$ cat config.mk
export PLATFORM = asap7
export DESIGN_NAME = pwm_gen_core
export DESIGN_NICKNAME = d
export VERILOG_FILES = /design/src/rtl/pwm_pkg.sv /design/src/rtl/pwm_shadow_reg.sv /design/src/rtl/pwm_gen_core.sv
export SDC_FILE = /design/constraint.sdc
export NUM_CORES = 1
export LEC_CHECK = 0
export ABC_AREA = 1
export BUFFER_PORTS_ARGS = -buffer_cell BUFx2_ASAP7_75t_R
export CORE_MARGIN = 1
export CORE_UTILIZATION = 45
export CORNER = BC
export CTS_CLUSTER_SIZE = 40
export DETAILED_ROUTE_END_ITERATION = 8
export PLACE_DENSITY = 0.65
export SYNTH_ARGS = -nofsm -noshare
export SYNTH_HDL_FRONTEND = slang
export SYNTH_SLANG_ARGS = --single-unit
$ cat constraint.sdc
# times in ps, capacitances in fF
create_clock -name ck -period 580 [get_ports ck]
set_clock_uncertainty 10 [all_clocks]
set_input_delay 29 -clock ck [delete_from_list [all_inputs] [get_ports ck]]
set_output_delay 29 -clock ck [all_outputs]
set_load 2 [all_outputs]
$ cat src/rtl/pwm_pkg.sv
// Shared constants and state encoding for the PWM generator.
package pwm_pkg;

    localparam int PWM_WIDTH      = 8;
    localparam int PWM_RST_PERIOD = 255;
    localparam int PWM_RST_DUTY   = 0;

    typedef enum logic {
        IDLE = 1'b0,
        RUN  = 1'b1
    } pwm_state_e;

endpackage

$ cat src/rtl/pwm_shadow_reg.sv
// Pending/active double buffer for period and duty.
// Pending values become active only at a period boundary or while idle.
module pwm_shadow_reg
    import pwm_pkg::*;
#(
    parameter int WIDTH      = PWM_WIDTH,
    parameter int RST_PERIOD = PWM_RST_PERIOD,
    parameter int RST_DUTY   = PWM_RST_DUTY
) (
    input  logic             ck,
    input  logic             rst,
    input  logic             i_load,
    input  logic [WIDTH-1:0] i_period,
    input  logic [WIDTH-1:0] i_duty,
    input  logic             i_bound,
    input  logic             i_idle,
    output logic [WIDTH-1:0] o_per_act,
    output logic [WIDTH-1:0] o_duty_act,
    output logic             o_pend,
    output logic             o_ack
);

    logic [WIDTH-1:0] r_pend_per;
    logic [WIDTH-1:0] r_pend_duty;
    logic [WIDTH-1:0] r_per_act;
    logic [WIDTH-1:0] r_duty_act;
    logic             r_pend;
    logic             r_ack;
    logic             w_xfer;

    // A load on the boundary edge itself bypasses straight into active
    assign w_xfer = (i_bound & (r_pend | i_load)) | (i_idle & r_pend);

    always_ff @(posedge ck or posedge rst) begin
        if (rst) begin
            r_pend_per  <= '0;
            r_pend_duty <= '0;
            r_per_act   <= WIDTH'(RST_PERIOD);
            r_duty_act  <= WIDTH'(RST_DUTY);
            r_pend      <= 1'b0;
            r_ack       <= 1'b0;
        end else begin
            r_ack <= w_xfer;
            if (w_xfer) begin
                r_per_act  <= i_load ? i_period : r_pend_per;
                r_duty_act <= i_load ? i_duty   : r_pend_duty;
                r_pend     <= 1'b0;
            end else if (i_load) begin
                r_pend_per  <= i_period;
                r_pend_duty <= i_duty;
                r_pend      <= 1'b1;
            end
        end
    end

    assign o_per_act  = r_per_act;
    assign o_duty_act = r_duty_act;
    assign o_pend     = r_pend;
    assign o_ack      = r_ack;

endmodule

$ cat src/rtl/pwm_gen_core.sv
// Free-running PWM generator: counter, run/idle FSM and registered compare.
module pwm_gen_core
    import pwm_pkg::*;
#(
    parameter int WIDTH      = PWM_WIDTH,
    parameter int RST_PERIOD = PWM_RST_PERIOD,
    parameter int RST_DUTY   = PWM_RST_DUTY
) (
    input  logic             ck,
    input  logic             rst,
    input  logic             en,
    input  logic [WIDTH-1:0] period_i,
    input  logic [WIDTH-1:0] duty_i,
    input  logic             load,
    output logic             load_ack,
    output logic             pend_o,
    output logic             pwm_raw,
    output logic             cyc_start,
    output logic [WIDTH-1:0] cnt_o
);

    pwm_state_e       r_state;
    pwm_state_e       w_state_nxt;
    logic [WIDTH-1:0] r_cnt;
    logic [WIDTH-1:0] w_cnt_nxt;
    logic             r_pwm;
    logic             r_cyc;
    logic             w_pwm_nxt;
    logic             w_cyc_nxt;
    logic [WIDTH-1:0] w_per_act;
    logic [WIDTH-1:0] w_duty_act;
    logic             w_wrap;
    logic             w_idle;

    assign w_idle = (r_state == IDLE);
    assign w_wrap = (r_state == RUN) && (r_cnt == w_per_act);

    pwm_shadow_reg #(
        .WIDTH      (WIDTH),
        .RST_PERIOD (RST_PERIOD),
        .RST_DUTY   (RST_DUTY)
    ) u_shadow (
        .ck         (ck),
        .rst        (rst),
        .i_load     (load),
        .i_period   (period_i),
        .i_duty     (duty_i),
        .i_bound    (w_wrap),
        .i_idle     (w_idle),
        .o_per_act  (w_per_act),
        .o_duty_act (w_duty_act),
        .o_pend     (pend_o),
        .o_ack      (load_ack)
    );

    always_ff @(posedge ck or posedge rst) begin
        if (rst) begin
            r_state <= IDLE;
        end else begin
            r_state <= w_state_nxt;
        end
    end

    // Leaving RUN zeroes the counter on the same edge
    always_comb begin
        w_state_nxt = en ? RUN : IDLE;
        w_cnt_nxt   = '0;
        w_pwm_nxt   = 1'b0;
        w_cyc_nxt   = 1'b0;
        unique case (r_state)
            IDLE: begin
                w_cnt_nxt = '0;
            end
            RUN: begin
                w_pwm_nxt = (r_cnt < w_duty_act);
                w_cyc_nxt = (r_cnt == '0);
                if (en && !w_wrap) begin
                    w_cnt_nxt = r_cnt + 1'b1;
                end
            end
        endcase
    end

    always_ff @(posedge ck or posedge rst) begin
        if (rst) begin
            r_cnt <= '0;
            r_pwm <= 1'b0;
            r_cyc <= 1'b0;
        end else begin
            r_cnt <= w_cnt_nxt;
            r_pwm <= w_pwm_nxt;
            r_cyc <= w_cyc_nxt;
        end
    end

    assign pwm_raw   = r_pwm;
    assign cyc_start = r_cyc;
    assign cnt_o     = r_cnt;

endmodule

$ cat asap7_excerpts/config.mk
# From asap7/config.mk (excerpt)
# A value set with ?= is a default, which the design's own settings replace.
export DONT_USE_CELLS          = *x1p*_ASAP7* *xp*_ASAP7*
export DONT_USE_CELLS          += SDF* ICG*
export MIN_ROUTING_LAYER       ?= M2
export MIN_CLK_ROUTING_LAYER   ?= M4
export MAX_ROUTING_LAYER       ?= M7
$ cat asap7_excerpts/tech.lef
# From asap7/lef/asap7_tech_1x_201209.lef (excerpt)
LAYER M1
  TYPE ROUTING ;
  DIRECTION VERTICAL ;
  PITCH 0.036 ;
  WIDTH 0.018 ;
END M1
LAYER M2
  TYPE ROUTING ;
  DIRECTION HORIZONTAL ;
  WIDTH 0.018 ;
  PITCH 0.045 0.036 ;
END M2
LAYER M3
  TYPE ROUTING ;
  DIRECTION VERTICAL ;
  PITCH 0.036 ;
  WIDTH 0.018 ;
END M3
LAYER M4
  TYPE ROUTING ;
  DIRECTION HORIZONTAL ;
  PITCH 0.048 ;
  WIDTH 0.024 ;
END M4
LAYER M5
  TYPE ROUTING ;
  DIRECTION VERTICAL ;
  PITCH 0.048 ;
  WIDTH 0.024 ;
END M5
LAYER M6
  TYPE ROUTING ;
  DIRECTION HORIZONTAL ;
  PITCH 0.064 ;
  WIDTH 0.032 ;
END M6
LAYER M7
  TYPE ROUTING ;
  DIRECTION VERTICAL ;
  PITCH 0.064 ;
  WIDTH 0.032 ;
  TYPE ROUTING ;
  DIRECTION VERTICAL ;
END M7
# From asap7/lef/asap7sc7p5t_28_R_1x_220121a.lef (excerpt)
SITE asap7sc7p5t
  CLASS CORE ;
  SIZE 0.054 BY 0.270 ;
END asap7sc7p5t
$ cat asap7_excerpts/setRC.tcl
# From asap7/setRC.tcl (excerpt)
# kohm/um and fF/um, for estimates until the routed wires are extracted.
set_layer_rc -layer M2 -resistance 4.62311E-02 -capacitance 1.84542E-01
set_layer_rc -layer M3 -resistance 3.63251E-02 -capacitance 1.53955E-01
set_layer_rc -layer M4 -resistance 2.03083E-02 -capacitance 1.89434E-01
set_layer_rc -layer M5 -resistance 1.93005E-02 -capacitance 1.71593E-01
set_layer_rc -layer M6 -resistance 1.18619E-02 -capacitance 1.76146E-01
set_layer_rc -layer M7 -resistance 1.25311E-02 -capacitance 1.47030E-01
set_wire_rc -signal -resistance 3.23151E-02 -capacitance 1.73323E-01
set_wire_rc -clock -resistance 5.13971E-02 -capacitance 1.44549E-01
$ cat asap7_excerpts/cells.lib
/* An excerpt, not the whole library; the values are those that the flow read. It holds, for a
   selection of cell families, the type with the most total area after synthesis (run 1). Some cells
   of the worst setup path after synthesis (run 1) are included. Some of that path's arcs have their
   delay table, in full. Units and nominal conditions, the same in each file, are given once. Other
   cells, attributes and tables are omitted. */
/* asap7/lib/NLDM/asap7sc7p5t_AO_RVT_FF_nldm_211120.lib.gz */
library (asap7sc7p5t_AO_RVT_FF_nldm_211120) {
  delay_model : table_lookup;
  capacitive_load_unit (1,ff);
  leakage_power_unit : "1pW";
  time_unit : "1ps";
  voltage_unit : "1V";
  input_threshold_pct_fall : 50;
  input_threshold_pct_rise : 50;
  nom_temperature : 0;
  nom_voltage : 0.77;
  output_threshold_pct_fall : 50;
  output_threshold_pct_rise : 50;
  slew_lower_threshold_pct_fall : 10;
  slew_lower_threshold_pct_rise : 10;
  slew_upper_threshold_pct_fall : 90;
  slew_upper_threshold_pct_rise : 90;
  operating_conditions (PVT_0P77V_0C) {
    process : 1;
    temperature : 0;
    voltage : 0.77;
  }
  lu_table_template (delay_template_7x7_x1) {
    variable_1 : input_net_transition;
    variable_2 : total_output_net_capacitance;
  }
  cell (AOI21x1_ASAP7_75t_R) {
    area : 0.11664;
    pin (Y) {
      direction : output;
      function : "(!A1 * !B) + (!A2 * !B)";
      max_capacitance : 23.04;
      timing () {
        related_pin : "A1";
        timing_sense : negative_unate;
        timing_type : combinational;
        cell_rise (delay_template_7x7_x1) {
          index_1 ("5, 10, 20, 40, 80, 160, 320");
          index_2 ("0.36, 0.72, 1.44, 2.88, 5.76, 11.52, 23.04");
          values ( \
            "5.96814, 7.00437, 8.97875, 12.7661, 20.1556, 34.7842, 63.9627", \
            "6.90835, 8.06032, 10.0689, 13.8955, 21.3279, 36.0135, 65.1987", \
            "8.19471, 9.52115, 11.8893, 16.1288, 23.6446, 38.3999, 67.5834", \
            "10.0914, 11.7436, 14.5985, 19.5889, 28.0893, 42.9824, 72.2318", \
            "12.8026, 14.9031, 18.5292, 24.7752, 35.0048, 51.9836, 82.2085", \
            "16.9301, 19.694, 24.4606, 32.3027, 45.0723, 65.3918, 100.019", \
            "23.0616, 26.7893, 33.0203, 43.1364, 59.5542, 85.3671, 126.967" \
          );
        }
      }
    }
    pin (A1) {
      direction : input;
      capacitance : 1.23979;
    }
    pin (A2) {
      direction : input;
      capacitance : 1.08977;
    }
    pin (B) {
      direction : input;
      capacitance : 1.24162;
    }
  }
}
/* asap7/lib/NLDM/asap7sc7p5t_OA_RVT_FF_nldm_211120.lib.gz */
library (asap7sc7p5t_OA_RVT_FF_nldm_211120) {
  lu_table_template (delay_template_7x7_x1) {
    variable_1 : input_net_transition;
    variable_2 : total_output_net_capacitance;
  }
  cell (OAI21x1_ASAP7_75t_R) {
    area : 0.11664;
    leakage_power () {
      value : 91.5746;
    }
    pin (Y) {
      direction : output;
      function : "(!A1 * !A2) + (!B)";
      max_capacitance : 46.08;
      timing () {
        related_pin : "A2";
        timing_sense : negative_unate;
        timing_type : combinational;
        cell_fall (delay_template_7x7_x1) {
          index_1 ("5, 10, 20, 40, 80, 160, 320");
          index_2 ("0.72, 1.44, 2.88, 5.76, 11.52, 23.04, 46.08");
          values ( \
            "6.1407, 7.62529, 10.5357, 16.291, 27.7669, 50.6991, 96.5487", \
            "7.03989, 8.62288, 11.5487, 17.3292, 28.7951, 51.7664, 97.5718", \
            "8.36556, 10.1542, 13.3661, 19.3591, 30.8321, 53.7934, 99.5353", \
            "10.1684, 12.3779, 16.1787, 22.8269, 34.9538, 57.8568, 103.512", \
            "12.2802, 15.118, 19.957, 28.0669, 41.8763, 65.9036, 111.606", \
            "14.4928, 18.3007, 24.6923, 35.2034, 52.0272, 79.6169, 127.832", \
            "16.2646, 21.3055, 29.7408, 43.5864, 65.4117, 99.0525, 155.253" \
          );
        }
      }
    }
    pin (A1) {
      direction : input;
      capacitance : 1.23921;
    }
    pin (A2) {
      direction : input;
      capacitance : 1.07892;
    }
    pin (B) {
      direction : input;
      capacitance : 1.37889;
    }
  }
}
/* asap7/lib/NLDM/asap7sc7p5t_SIMPLE_RVT_FF_nldm_211120.lib.gz */
library (asap7sc7p5t_SIMPLE_RVT_FF_nldm_250407) {
  lu_table_template (delay_template_7x7) {
    variable_1 : input_net_transition;
    variable_2 : total_output_net_capacitance;
  }
  cell (NAND2x2_ASAP7_75t_R) {
    area : 0.1458;
    pin (Y) {
      direction : output;
      function : "(!A) + (!B)";
      max_capacitance : 92.16;
      timing () {
        related_pin : "A";
        timing_sense : negative_unate;
        timing_type : combinational;
        cell_rise (delay_template_7x7) {
          index_1 ("5, 10, 20, 40, 80, 160, 320");
          index_2 ("1.44, 2.88, 5.76, 11.52, 23.04, 46.08, 92.16");
          values ( \
            "7.70223, 9.71987, 13.6363, 21.3366, 36.6264, 67.135, 128.084", \
            "9.34862, 11.3785, 15.3199, 23.0438, 38.3531, 68.8662, 129.848", \
            "12.2252, 14.6549, 18.7669, 26.515, 41.8539, 72.3806, 133.367", \
            "16.3774, 19.5022, 24.8643, 33.517, 48.88, 79.4439, 140.475", \
            "22.4811, 26.5498, 33.5988, 44.9362, 62.9085, 93.5507, 154.657", \
            "31.7285, 37.1278, 46.3945, 61.2255, 84.9883, 121.485, 183.076", \
            "46.8582, 53.7978, 65.5195, 85.1937, 116.415, 164.683, 238.864" \
          );
        }
      }
    }
    pin (A) {
      direction : input;
      capacitance : 2.09909;
    }
    pin (B) {
      direction : input;
      capacitance : 2.22176;
    }
  }
  cell (NAND3x1_ASAP7_75t_R) {
    area : 0.16038;
    cell_leakage_power : 109.163;
    leakage_power () {
      value : 109.163;
    }
    pin (Y) {
      direction : output;
      function : "(!A) + (!B) + (!C)";
      max_capacitance : 46.08;
    }
    pin (A) {
      direction : input;
      capacitance : 1.42068;
    }
    pin (B) {
      direction : input;
      capacitance : 1.38196;
    }
    pin (C) {
      direction : input;
      capacitance : 1.33341;
    }
  }
}
/* asap7/lib/NLDM/asap7sc7p5t_SEQ_RVT_FF_nldm_220123.lib */
library (asap7sc7p5t_SEQ_RVT_FF_nldm_220123) {
  cell (DFFASRHQNx1_ASAP7_75t_R) {
    area : 0.37908;
    leakage_power () {
      value : 190.671;
    }
    pin (QN) {
      direction : output;
      function : "IQN";
      max_capacitance : 46.08;
    }
    pin (CLK) {
      direction : input;
      capacitance : 0.503152;
    }
    pin (D) {
      direction : input;
      capacitance : 0.623429;
    }
    pin (RESETN) {
      direction : input;
      capacitance : 0.802909;
    }
    pin (SETN) {
      direction : input;
      capacitance : 1.16446;
    }
    ff (IQN,IQNN) {
      clear : "!SETN";
      clocked_on : "CLK";
      next_state : "!D";
      preset : "!RESETN";
    }
  }
}
The excerpt's cells in the synthesized netlist (run 1)
- cells by type (library cell ; count ; total area (um2)):
    DFFASRHQNx1 ; 45 ; 17.059
    NAND3x1 ; 33 ; 5.293
    NAND2x2 ; 30 ; 4.374
    OAI21x1 ; 35 ; 4.082
    AOI21x1 ; 4 ; 0.467
    other types (22) ; 166 ; 14.376
    total ; 313 ; 45.650

Worst setup path after synthesis (run 1), arc by arc
No wires, ideal clock.
- kind: register to register
- launch clock arrival: 0.0 ps
- arcs (library cell ; timing arc ; edges ; slew at the input (ps) ; fanout ; output load (fF) ; cell delay (ps) ; output arrival (ps)):
    DFFASRHQNx1 ; CLK->QN ; rise->rise ; 0.0 ; 5 ; 4.52 ; 50.3 ; 50.3
    XOR2x2 ; B->Y ; rise->rise ; 36.8 ; 1 ; 1.10 ; 31.5 ; 81.7
    NOR2x1 ; B->Y ; rise->fall ; 8.5 ; 1 ; 2.04 ; 10.1 ; 91.8
    NAND2x2 ; A->Y ; fall->rise ; 17.0 ; 2 ; 2.56 ; 13.2 ; 105.0
    INVx2 ; A->Y ; rise->fall ; 14.9 ; 2 ; 1.87 ; 7.0 ; 112.0
    AOI21x1 ; A1->Y ; fall->rise ; 8.2 ; 6 ; 7.23 ; 24.7 ; 136.7
    BUFx6f ; A->Y ; rise->rise ; 47.1 ; 10 ; 10.78 ; 24.0 ; 160.6
    OAI21x1 ; A2->Y ; rise->fall ; 15.2 ; 1 ; 2.04 ; 10.7 ; 171.3
    NAND2x2 ; A->Y ; fall->rise ; 16.5 ; 1 ; 0.62 ; 9.9 ; 181.2
- arrival: 181.2 ps
- required time: 555.1 ps
- path slack: 373.8 ps

==> results of run 1 <==
-- critical path, delay by kind of cell (launching register included) --
family / cells / cell delay (ps)
DFF: 1 / 70
buffers and inverters: 3 / 59
AOI/OAI and AO/OA: 2 / 51
and+or+nand+nor: 3 / 40
xor gates and xnor gates: 1 / 26
-- report_power, final --
group | switching [mW] | internal, mW | total (mW)
clock network | 0.0364 | 0.0217 | 0.0581
registers | 0.0306 | 0.156 | 0.187
logic | 0.178 | 0.112 | 0.290
total | 0.245 | 0.290 | 0.535
-- stage by stage --
step / power, mW / std cells
after global placement: 0.475 / 446
after detailed placement: 0.483 / 448
after CTS: 0.539 / 457
final: 0.535 / 457
after floorplan: 0.465 / 357
after global routing: 0.556 / 457
-- synthesized netlist by cell type, drive strengths merged --
library cell / count
INV: 51
DFFASRHQN: 45
NAND2: 42
OAI21: 35
NOR2: 34
NAND3: 33
BUF: 20
AO21: 18
XOR2: 10
XNOR2: 6
AOI21: 4
AND3: 3
NOR3: 3
AND2: 2
AND4: 2
MAJ: 2
AND5: 1
AO22: 1
TIEHI: 1
-- worst max path at each step --
| stage | cells after the start | to |
|---|---|---|
| final | 9 | u_shadow.r_pend_per[5]$_DFFE_PP0N_ |
| after global routing | 9 | u_shadow.r_pend_duty[5]$_DFFE_PP0N_ |
| after CTS | 9 | u_shadow.r_pend_duty[5]$_DFFE_PP0N_ |
| after detailed placement | 6 | u_shadow.o_duty_act[4]$_DFFE_PP0P_ |
| after global placement | 6 | u_shadow.o_per_act[7]$_DFFE_PP1P_ |
| after floorplan | 8 | u_shadow.o_duty_act[5]$_DFFE_PP0P_ |
-- sequential cells by signal, indices dropped and copies added (netlist names) --
| signal | flops |
|---|---|
| cnt_o | 8 |
| u_shadow.o_per_act | 8 |
| u_shadow.o_pend | 1 |
| pwm_raw | 1 |
| u_shadow.o_ack | 1 |
| r_state | 1 |
| u_shadow.r_pend_per | 8 |
| u_shadow.o_duty_act | 8 |
| cyc_start | 1 |
| u_shadow.r_pend_duty | 8 |
-- cell families (layout without fill, tap and decap cells) --
| family | after synthesis | count (layout) | synth area share |
|---|---|---|---|
| XOR/XNOR | 16 | 16 | 0.0575 |
| adder cells (fa/ha/maj) | 2 | 2 | 0.00575 |
| buffers and inverters | 71 | 97 | 0.0942 |
| other | 1 | 45 | 0.000958 |
| flip-flops | 45 | 45 | 0.374 |
| AND/OR/NAND/NOR | 120 | 120 | 0.331 |
| AO/OA/AOI/OAI | 58 | 58 | 0.137 |
-- area by class of cell --
class | instances | area share
Sequential cell | 45 | 0.332
Timing Repair Buffer | 39 | 0.0604
Multi-Input combinational cell | 196 | 0.472
Clock buffer | 7 | 0.0119
Inverter | 51 | 0.0440
Tie cell | 45 | 0.0383
Tap cell | 74 | 0.0420
-- what timing repair did --
action,in CTS,in global routing
hold buffers,2,0
setup buffers,0,0
hold endpoints to repair,1,0
-- metal layers --
layer / global-route usage / vias to the layer above
M4: 0.0196 / 17
M1: - / 1060
M6: 0 / 0
M5: 0.0141 / 0
M3: 0.119 / 110
M7: 0 / -
M2: 0.142 / 1473
==> metrics, run 1 <==
GRT Total Usage 0.0602; Port Buffers 31; cell taking the most area after synthesis DFFASRHQNx1; largest net degree at the start of global routing 46; most common cell after layout, fill and taps aside INVx1; Iter 0 DRT Violations 38; share of cells above drive strength 1 0.251; die height approximately 12 µm; Routed WL a little under 700 µm; Multi-input gate area around 24 µm²; syn avg cell area 0.146 µm²; worst hold slack between 1 and 1.5 ps; crit-path cells XNOR2x1, AND2x4, NAND2x2, INVx2, AOI21x1, BUFx6f, BUFx10, OAI21x1, NAND2x2; static leakage ~25 nW; vias post-DR 2660; Tcrit/Tclk final 0.480; Clock Latency Late Sink 40 ps; DRC Markers 0; CORE AREA between 100 and 150 µm²; peak supply drop roughly 2.5 mV; Num CTS Buffers 5; worst endpoint required time about 600 ps; TritonRoute pass-1 iters 2; # setup viols final 0; Post-CTS Resized 0; H-tree depth 2; sequential area share after synthesis 0.374; Final HPWL DP just over 500 µm; utilization after layout 0.512; Distinct cells, synth 27; vias per inst ~5.8; CTS tree built; type of origin of the critical path register; M3 routed WL between 300 and 400 µm; ant diodes 0; worst reg2reg path depth 9; Root Driver BUFx2; Hold EP r_state$_DFF_PP0_; endpoints failing hold 0; fmax ~3.6 GHz; RR Startpoint cnt_o[5]$_DFF_PP0_; M4 Wirelength roughly 44 µm; hold_sp en; wire length per cell between 1 and 1.5 µm; RSZ-0062 raised after global routing false; Worst EP arrival between 200 and 300 ps; #FFs+latches synth 45; routability cong. 0.511; final worst slack between 300 and 400 ps; Die W roughly 12 µm; synth warn 1; Worst Hold Depth 3; crit end category register; CTS clk-pin slew, worst paths between 20 and 30 ps; post-synth top area share 0.374; nets@finish 403; clk sink count 45; first-pass GRT wire length around 1.2 mm; Area Growth Syn to Fin 12.6%; Setup TNS 0 ps; Final ANT Viol Nets 0; WL M2 roughly 290 µm; row cnt 37; Area after DPL between 50 and 60 µm²; Synth area leaders DFFASRHQNx1, NAND3x1, NAND2x2; Crit Path Max Fanout 13; clock tree buffer depth 2; most frequent cells in the layout INVx1, DFFASRHQNx1, TIEHIx1, BUFx2, OAI21x1; Slew HR 0.505; CP most frequent cell NAND2x2; PwrDens about 10000 nW/µm²; max layer used M5; r2r endpoint u_shadow.r_pend_per[5]$_DFFE_PP0N_; Post-Syn Area between 40 and 50 µm²; status finished, final reports clean; sequential cell area between 15 and 20 µm²; CP startpoint cnt_o[5]$_DFF_PP0_; r2r setup slk around 300 ps; Ports 32; Maximum Capacitance Violations 0; Fill cells roughly 530; DP Worst Slack about 280 ps; Mapped Cells between 300 and 400; fin crit period 278 ps; vias in the first global route 2488; Initial Util 0.455; peak per-stage delay on the critical path 70 ps; WS Path Type reg -> reg; Critical-path top delay cell DFFASRHQNx1; die area 146 µm²; fin area roughly 51 µm²; slew of the pin with the lowest slew margin around 160 ps; GRT Residual Overflow 0; Hold Crit Class in -> reg; Slew Limit Fails 0
Power figures use the tool's default switching activity.
==> run 2: changes to the inputs <==
--- a/config.mk
+++ b/config.mk
@@ -12,7 +12,7 @@
 export CORNER = BC
 export CTS_CLUSTER_SIZE = 40
 export DETAILED_ROUTE_END_ITERATION = 8
-export PLACE_DENSITY = 0.65
+export PLACE_DENSITY = 0.67
 export SYNTH_ARGS = -nofsm -noshare
 export SYNTH_HDL_FRONTEND = slang
 export SYNTH_SLANG_ARGS = --single-unit
==> constraint.sdc (replaced) <==
# times in ps, capacitances in fF
create_clock -name ck -period 240 [get_ports ck]
set_clock_uncertainty 10 [all_clocks]
set_input_delay 12 -clock ck [delete_from_list [all_inputs] [get_ports ck]]
set_output_delay 12 -clock ck [all_outputs]
set_load 2 [all_outputs]
==> metrics, run 2 (synthesis results as in run 1) <==
status finished, final reports clean; Hold Buf Count CTS 38; Initial Util 0.455; slew of the pin with the lowest slew margin ~120 ps; Final HPWL DP 563 µm; row cnt 37; Area after DPL roughly 51 µm²; worst endpoint required time 258 ps; fmax between 4 and 5 GHz; ant diodes 0; Setup TNS 0 ps; peak supply drop between 5 and 6 mV; most common cell after layout, fill and taps aside BUFx2; fin area 54.7 µm²; worst reg2reg path depth 8; Slew HR 0.611; nets@finish approximately 450; Hold Crit Class in -> async; Post-CTS Setup Bufs 0; Comb power frac 0.547; Crit Path Max Fanout 33; clock tree buffer depth 2; WL M2 about 300 µm; Cell Int Power just over 0.7 mW; sw power roughly 0.6 mW; clk sink count 45; GRT Residual Overflow 0; H-tree depth 2; CTS tree built; CTS clk-pin slew, worst paths just under 30 ps; type of origin of the critical path register; RSZ-0062 raised after global routing false; clock share of power 0.108; wire length per cell about 1.5 µm; TritonRoute pass-1 iters 2; Post-CTS Resized 0; Port Buffers 31; Sw Ratio 0.460; RR Startpoint cnt_o[0]$_DFF_PP0_; largest net degree at the start of global routing 35; CORE AREA between 100 and 150 µm²; M3 routed WL 383 µm; placed cells 456; fin crit period 219 ps; die height around 12 µm; Slew Limit Fails 0; first-pass GRT wire length roughly 1.3 mm; WS Path Type reg -> reg; Ports 32; share of cells above drive strength 1 0.328; Clock Latency Late Sink about 41 ps; die area 146 µm²; DRC Markers 0; Worst EP arrival about 240 ps; Iter 0 DRT Violations 31; Final ANT Viol Nets 0; Area Growth Syn to Fin 19.8%; Final Non-Filler Cells ~500; crit end category register; routability cong. approximately 0.52; Fill cells approximately 540; M4 Wirelength 44 µm; Num CTS Buffers 5; endpoints failing hold 0; Maximum Capacitance Violations 0; r2r setup slk ~20 ps; most frequent cells in the layout BUFx2, INVx1, DFFASRHQNx1, TIEHIx1, OAI21x1; vias in the first global route roughly 2700; # setup viols final 0; sequential power share 0.345; vias per inst 5.70; Routed WL between 700 and 800 µm; PwrDens 23900 nW/µm²; Root Driver BUFx2; GRT Total Usage 0.0678; r2r endpoint u_shadow.r_pend_per[5]$_DFFE_PP0N_; static leakage 27.5 nW; Die W 12.1 µm; Tcrit/Tclk final 0.914; vias post-DR roughly 2900
==> run 2: worst max path at each step <==
stage | start | end | slack (ps) | depth (start not counted)
final | cnt_o[0]$_DFF_PP0_ | u_shadow.r_pend_per[5]$_DFFE_PP0N_ | 21 | 8
after global routing | cnt_o[0]$_DFF_PP0_ | u_shadow.r_pend_per[5]$_DFFE_PP0N_ | 15 | 8
after CTS | cnt_o[0]$_DFF_PP0_ | u_shadow.r_pend_per[3]$_DFFE_PP0N_ | 23 | 8
after detailed placement | cnt_o[4]$_DFF_PP0_ | u_shadow.r_pend_per[3]$_DFFE_PP0N_ | 27 | 8
after global placement | cnt_o[0]$_DFF_PP0_ | u_shadow.o_duty_act[1]$_DFFE_PP0P_ | 29 | 8
after floorplan | cnt_o[1]$_DFF_PP0_ | u_shadow.o_duty_act[5]$_DFFE_PP0P_ | 34 | 8
==> run 2: layout make-up <==
class / instances / area (µm²) / share of cell area
Timing Repair Buffer: 83 / 6.37 / 0.117
Clock buffer: 7 / 0.612 / 0.0112
Inverter: 51 / 2.26 / 0.0413
Multi-Input combinational cell: 196 / 24.2 / 0.443
Sequential cell: 45 / 17.1 / 0.312
Tie cell: 45 / 1.97 / 0.0360
Tap cell: 74 / 2.16 / 0.0395
==> run 2: through the flow <==
stage	hold WS, ps	power (mW)	setup WS, ps	util
6_report	5.84	1.31	20.5	0.545
5_1_grt	6.62	1.36	14.6	0.545
4_1_cts	7.27	1.32	23.1	0.545
3_5_place_dp	5.79	1.17	27.4	0.511
3_3_place_gp	5.36	1.16	29.1	0.511
2_1_floorplan	-7.97	1.12	33.8	-
==> run 2: critical path, stage by stage (launching register included) <==
cell and delay [ps]:
DFFASRHQNx1 57, XOR2x2 33, NOR2x2 10, INVx1 8, NOR2x1 11, AOI21x1 11, BUFx6f 29, OAI21x1 15
NAND2x2 12
==> run 2: per-layer routing <==
layer  vias to the layer above  share of wire  track usage
M3                         108           0.51        0.138
M2                        1577           0.40        0.154
M7                           -              0            0
M1                        1149              -            -
M4                          23          0.059       0.0209
M5                           0          0.025       0.0188
M6                           0              0            0
==> run 2: power by group through the flow <==
stage / registers [mW] / logic, mW / clock network, mW
finish: 0.452 / 0.716 / 0.141
global placement: 0.459 / 0.700 / 0
detailed placement: 0.461 / 0.707 / 0
global route: 0.458 / 0.751 / 0.153
floorplan: 0.452 / 0.672 / 0
CTS: 0.453 / 0.722 / 0.144
==> run 3: changes to the inputs <==
--- a/config.mk
+++ b/config.mk
@@ -13,6 +13,7 @@
 export CTS_CLUSTER_SIZE = 40
 export DETAILED_ROUTE_END_ITERATION = 8
 export PLACE_DENSITY = 0.67
+export REMOVE_ABC_BUFFERS = 1
 export SYNTH_ARGS = -nofsm -noshare
 export SYNTH_HDL_FRONTEND = slang
 export SYNTH_SLANG_ARGS = --single-unit
==> metrics, run 3 (synthesis results as in run 1) <==
DP Worst Slack 33.9 ps; sequential power share 0.333; crit-path cells XOR2x2, NOR2x2, INVx1, NOR2x1, AOI21x1, BUFx3, OAI21x1, NAND2x2; Worst EP arrival between 200 and 250 ps; clk sink count 45; Routed WL 743 µm; DRC Markers 0; Crit Path Max Fanout 12; Post-CTS Setup Bufs 0; sw power between 0.6 and 0.7 mW; status finished, final reports clean; Hold Crit Class in -> reg; Tcrit/Tclk final 0.889; vias in the first global route ~2800; most common cell after layout, fill and taps aside BUFx2; worst endpoint required time 258 ps; Iter 0 DRT Violations 67; routability cong. approximately 0.57; TritonRoute pass-1 iters 3; Ports 32; type of origin of the critical path register; crit end category register; vias post-DR 2868; ant diodes 0; nets@finish about 450; Final HPWL DP 552 µm; Maximum Capacitance Violations 0; critical path buffer and inverter count 2; PwrDens 24500 nW/µm²; final worst slack 26.6 ps; Initial Util 0.455; sequential cell area about 17 µm²; peak supply drop 6.63 mV; first-pass GRT wire length ~1.3 mm; clock tree buffer depth 2; die area 146 µm²; Root Driver BUFx2; M4 usage 0.0155; wire length per cell 1.47 µm; CTS clk-pin slew, worst paths around 30 ps; GR Util M2 0.150; most frequent cells in the layout BUFx2, INVx1, DFFASRHQNx1, TIEHIx1, OAI21x1; Slew Limit Fails 0; CTS tree built; Fill cells roughly 520; RSZ-0062 raised after global routing false; die height roughly 12 µm; busiest grt layer M2; grt M3 use 0.137; share of cells above drive strength 1 0.333; Comb power frac 0.530; Slew HR 0.649; static leakage roughly 28 nW; Multi-input gate area roughly 24 µm²; H-tree depth 2; GRT Residual Overflow 0; fmax 4.69 GHz; Num CTS Buffers 5; Sw Ratio 0.446; vias per inst 5.69; fin crit period 213 ps; utilization after layout 0.551; Cell Int Power around 0.75 mW; endpoints failing hold 0; row cnt 37; Port Buffers 31; peak per-stage delay on the critical path about 56 ps; # setup viols final 0; Area Growth Syn to Fin 21.1%; largest net degree at the start of global routing 35; CP top delay family flip-flops; Die W approximately 12 µm; Critical-path top delay cell DFFASRHQNx1; CORE AREA between 100 and 150 µm²; GRT Total Usage 0.0662; clock share of power 0.137; WS Path Type reg -> reg; Clock Latency Late Sink about 41 ps; Final ANT Viol Nets 0; slew of the pin with the lowest slew margin ~110 ps
-- run 3: cell count changes in the layout (fill, tap and decap cells not counted), sizes merged --
cell | previous run | this run
BUF | 90 | 93
-- run 3: cell type report --
cell class,count,share of cell area
Timing Repair Buffer,85,0.120
Clock buffer,8,0.0171
Tap cell,74,0.0390
Inverter,51,0.0409
Tie cell,45,0.0356
Multi-Input combinational cell,196,0.439
Sequential cell,45,0.309
-- run 3: per-stage QoR --
| step | cell area, µm² | power, mW | hold WS (ps) | TNS (ps) | cells |
|---|---|---|---|---|---|
| 3_3_place_gp | 51.5 | 1.16 | 5.53 | 0 | 457 |
| 5_1_grt | 55.3 | 1.41 | 2.59 | 0 | 504 |
| 6_report | 55.3 | 1.36 | 4.45 | 0 | 504 |
| 4_1_cts | 55.2 | 1.36 | 0.335 | 0 | 503 |
| 3_5_place_dp | 51.5 | 1.17 | 5.22 | 0 | 457 |
| 2_1_floorplan | 45.5 | 1.09 | -7.97 | -3106 | 337 |
-- run 3: power groups by stage --
stage | Clock [mW] | Combinational (mW) | Sequential, mW
floorplan | 0 | 0.634 | 0.452
global placement | 0 | 0.702 | 0.458
detailed placement | 0 | 0.709 | 0.459
CTS | 0.189 | 0.723 | 0.452
global route | 0.197 | 0.752 | 0.457
finish | 0.186 | 0.718 | 0.451
-- run 3: worst paths after layout --
kind / start / to / slack (ps) / cells after the start
worst max register to register: cnt_o[0]$_DFF_PP0_ / u_shadow.r_pend_duty[7]$_DFFE_PP0N_ / 27 / 8
min in group asynchronous: rst / u_shadow.r_pend_per[7]$_DFFE_PP0N_ / 13 / 5
worst max-delay path: cnt_o[0]$_DFF_PP0_ / u_shadow.r_pend_duty[7]$_DFFE_PP0N_ / 27 / 8
worst min-delay path: load / u_shadow.r_pend_duty[7]$_DFFE_PP0N_ / 4 / 4
max in group asynchronous: rst / u_shadow.o_duty_act[5]$_DFFE_PP0P_ / 137 / 6
worst min register to register: u_shadow.o_duty_act[1]$_DFFE_PP0P_ / u_shadow.o_duty_act[1]$_DFFE_PP0P_ / 39 / 3
-- run 3: timing repair --
action                                 CTS  global route
gates resized for setup                  0             0
hold buffers                            38             1
endpoints found under the hold margin   45             1
-- run 3: tightest hold or removal path: cells and delay by family --
family,cells,cell delay (ps)
AND/OR/NAND/NOR,1,5
AO/OA/AOI/OAI,2,32
buffers and inverters,1,20
-- run 3: metal layers --
metal	vias up	wire [µm]	share of wire
M1	1154	-	-
M2	1587	289	0.39
M3	102	382	0.51
M4	25	47	0.063
M5	0	22	0.030
M6	0	0	0
M7	-	0	0
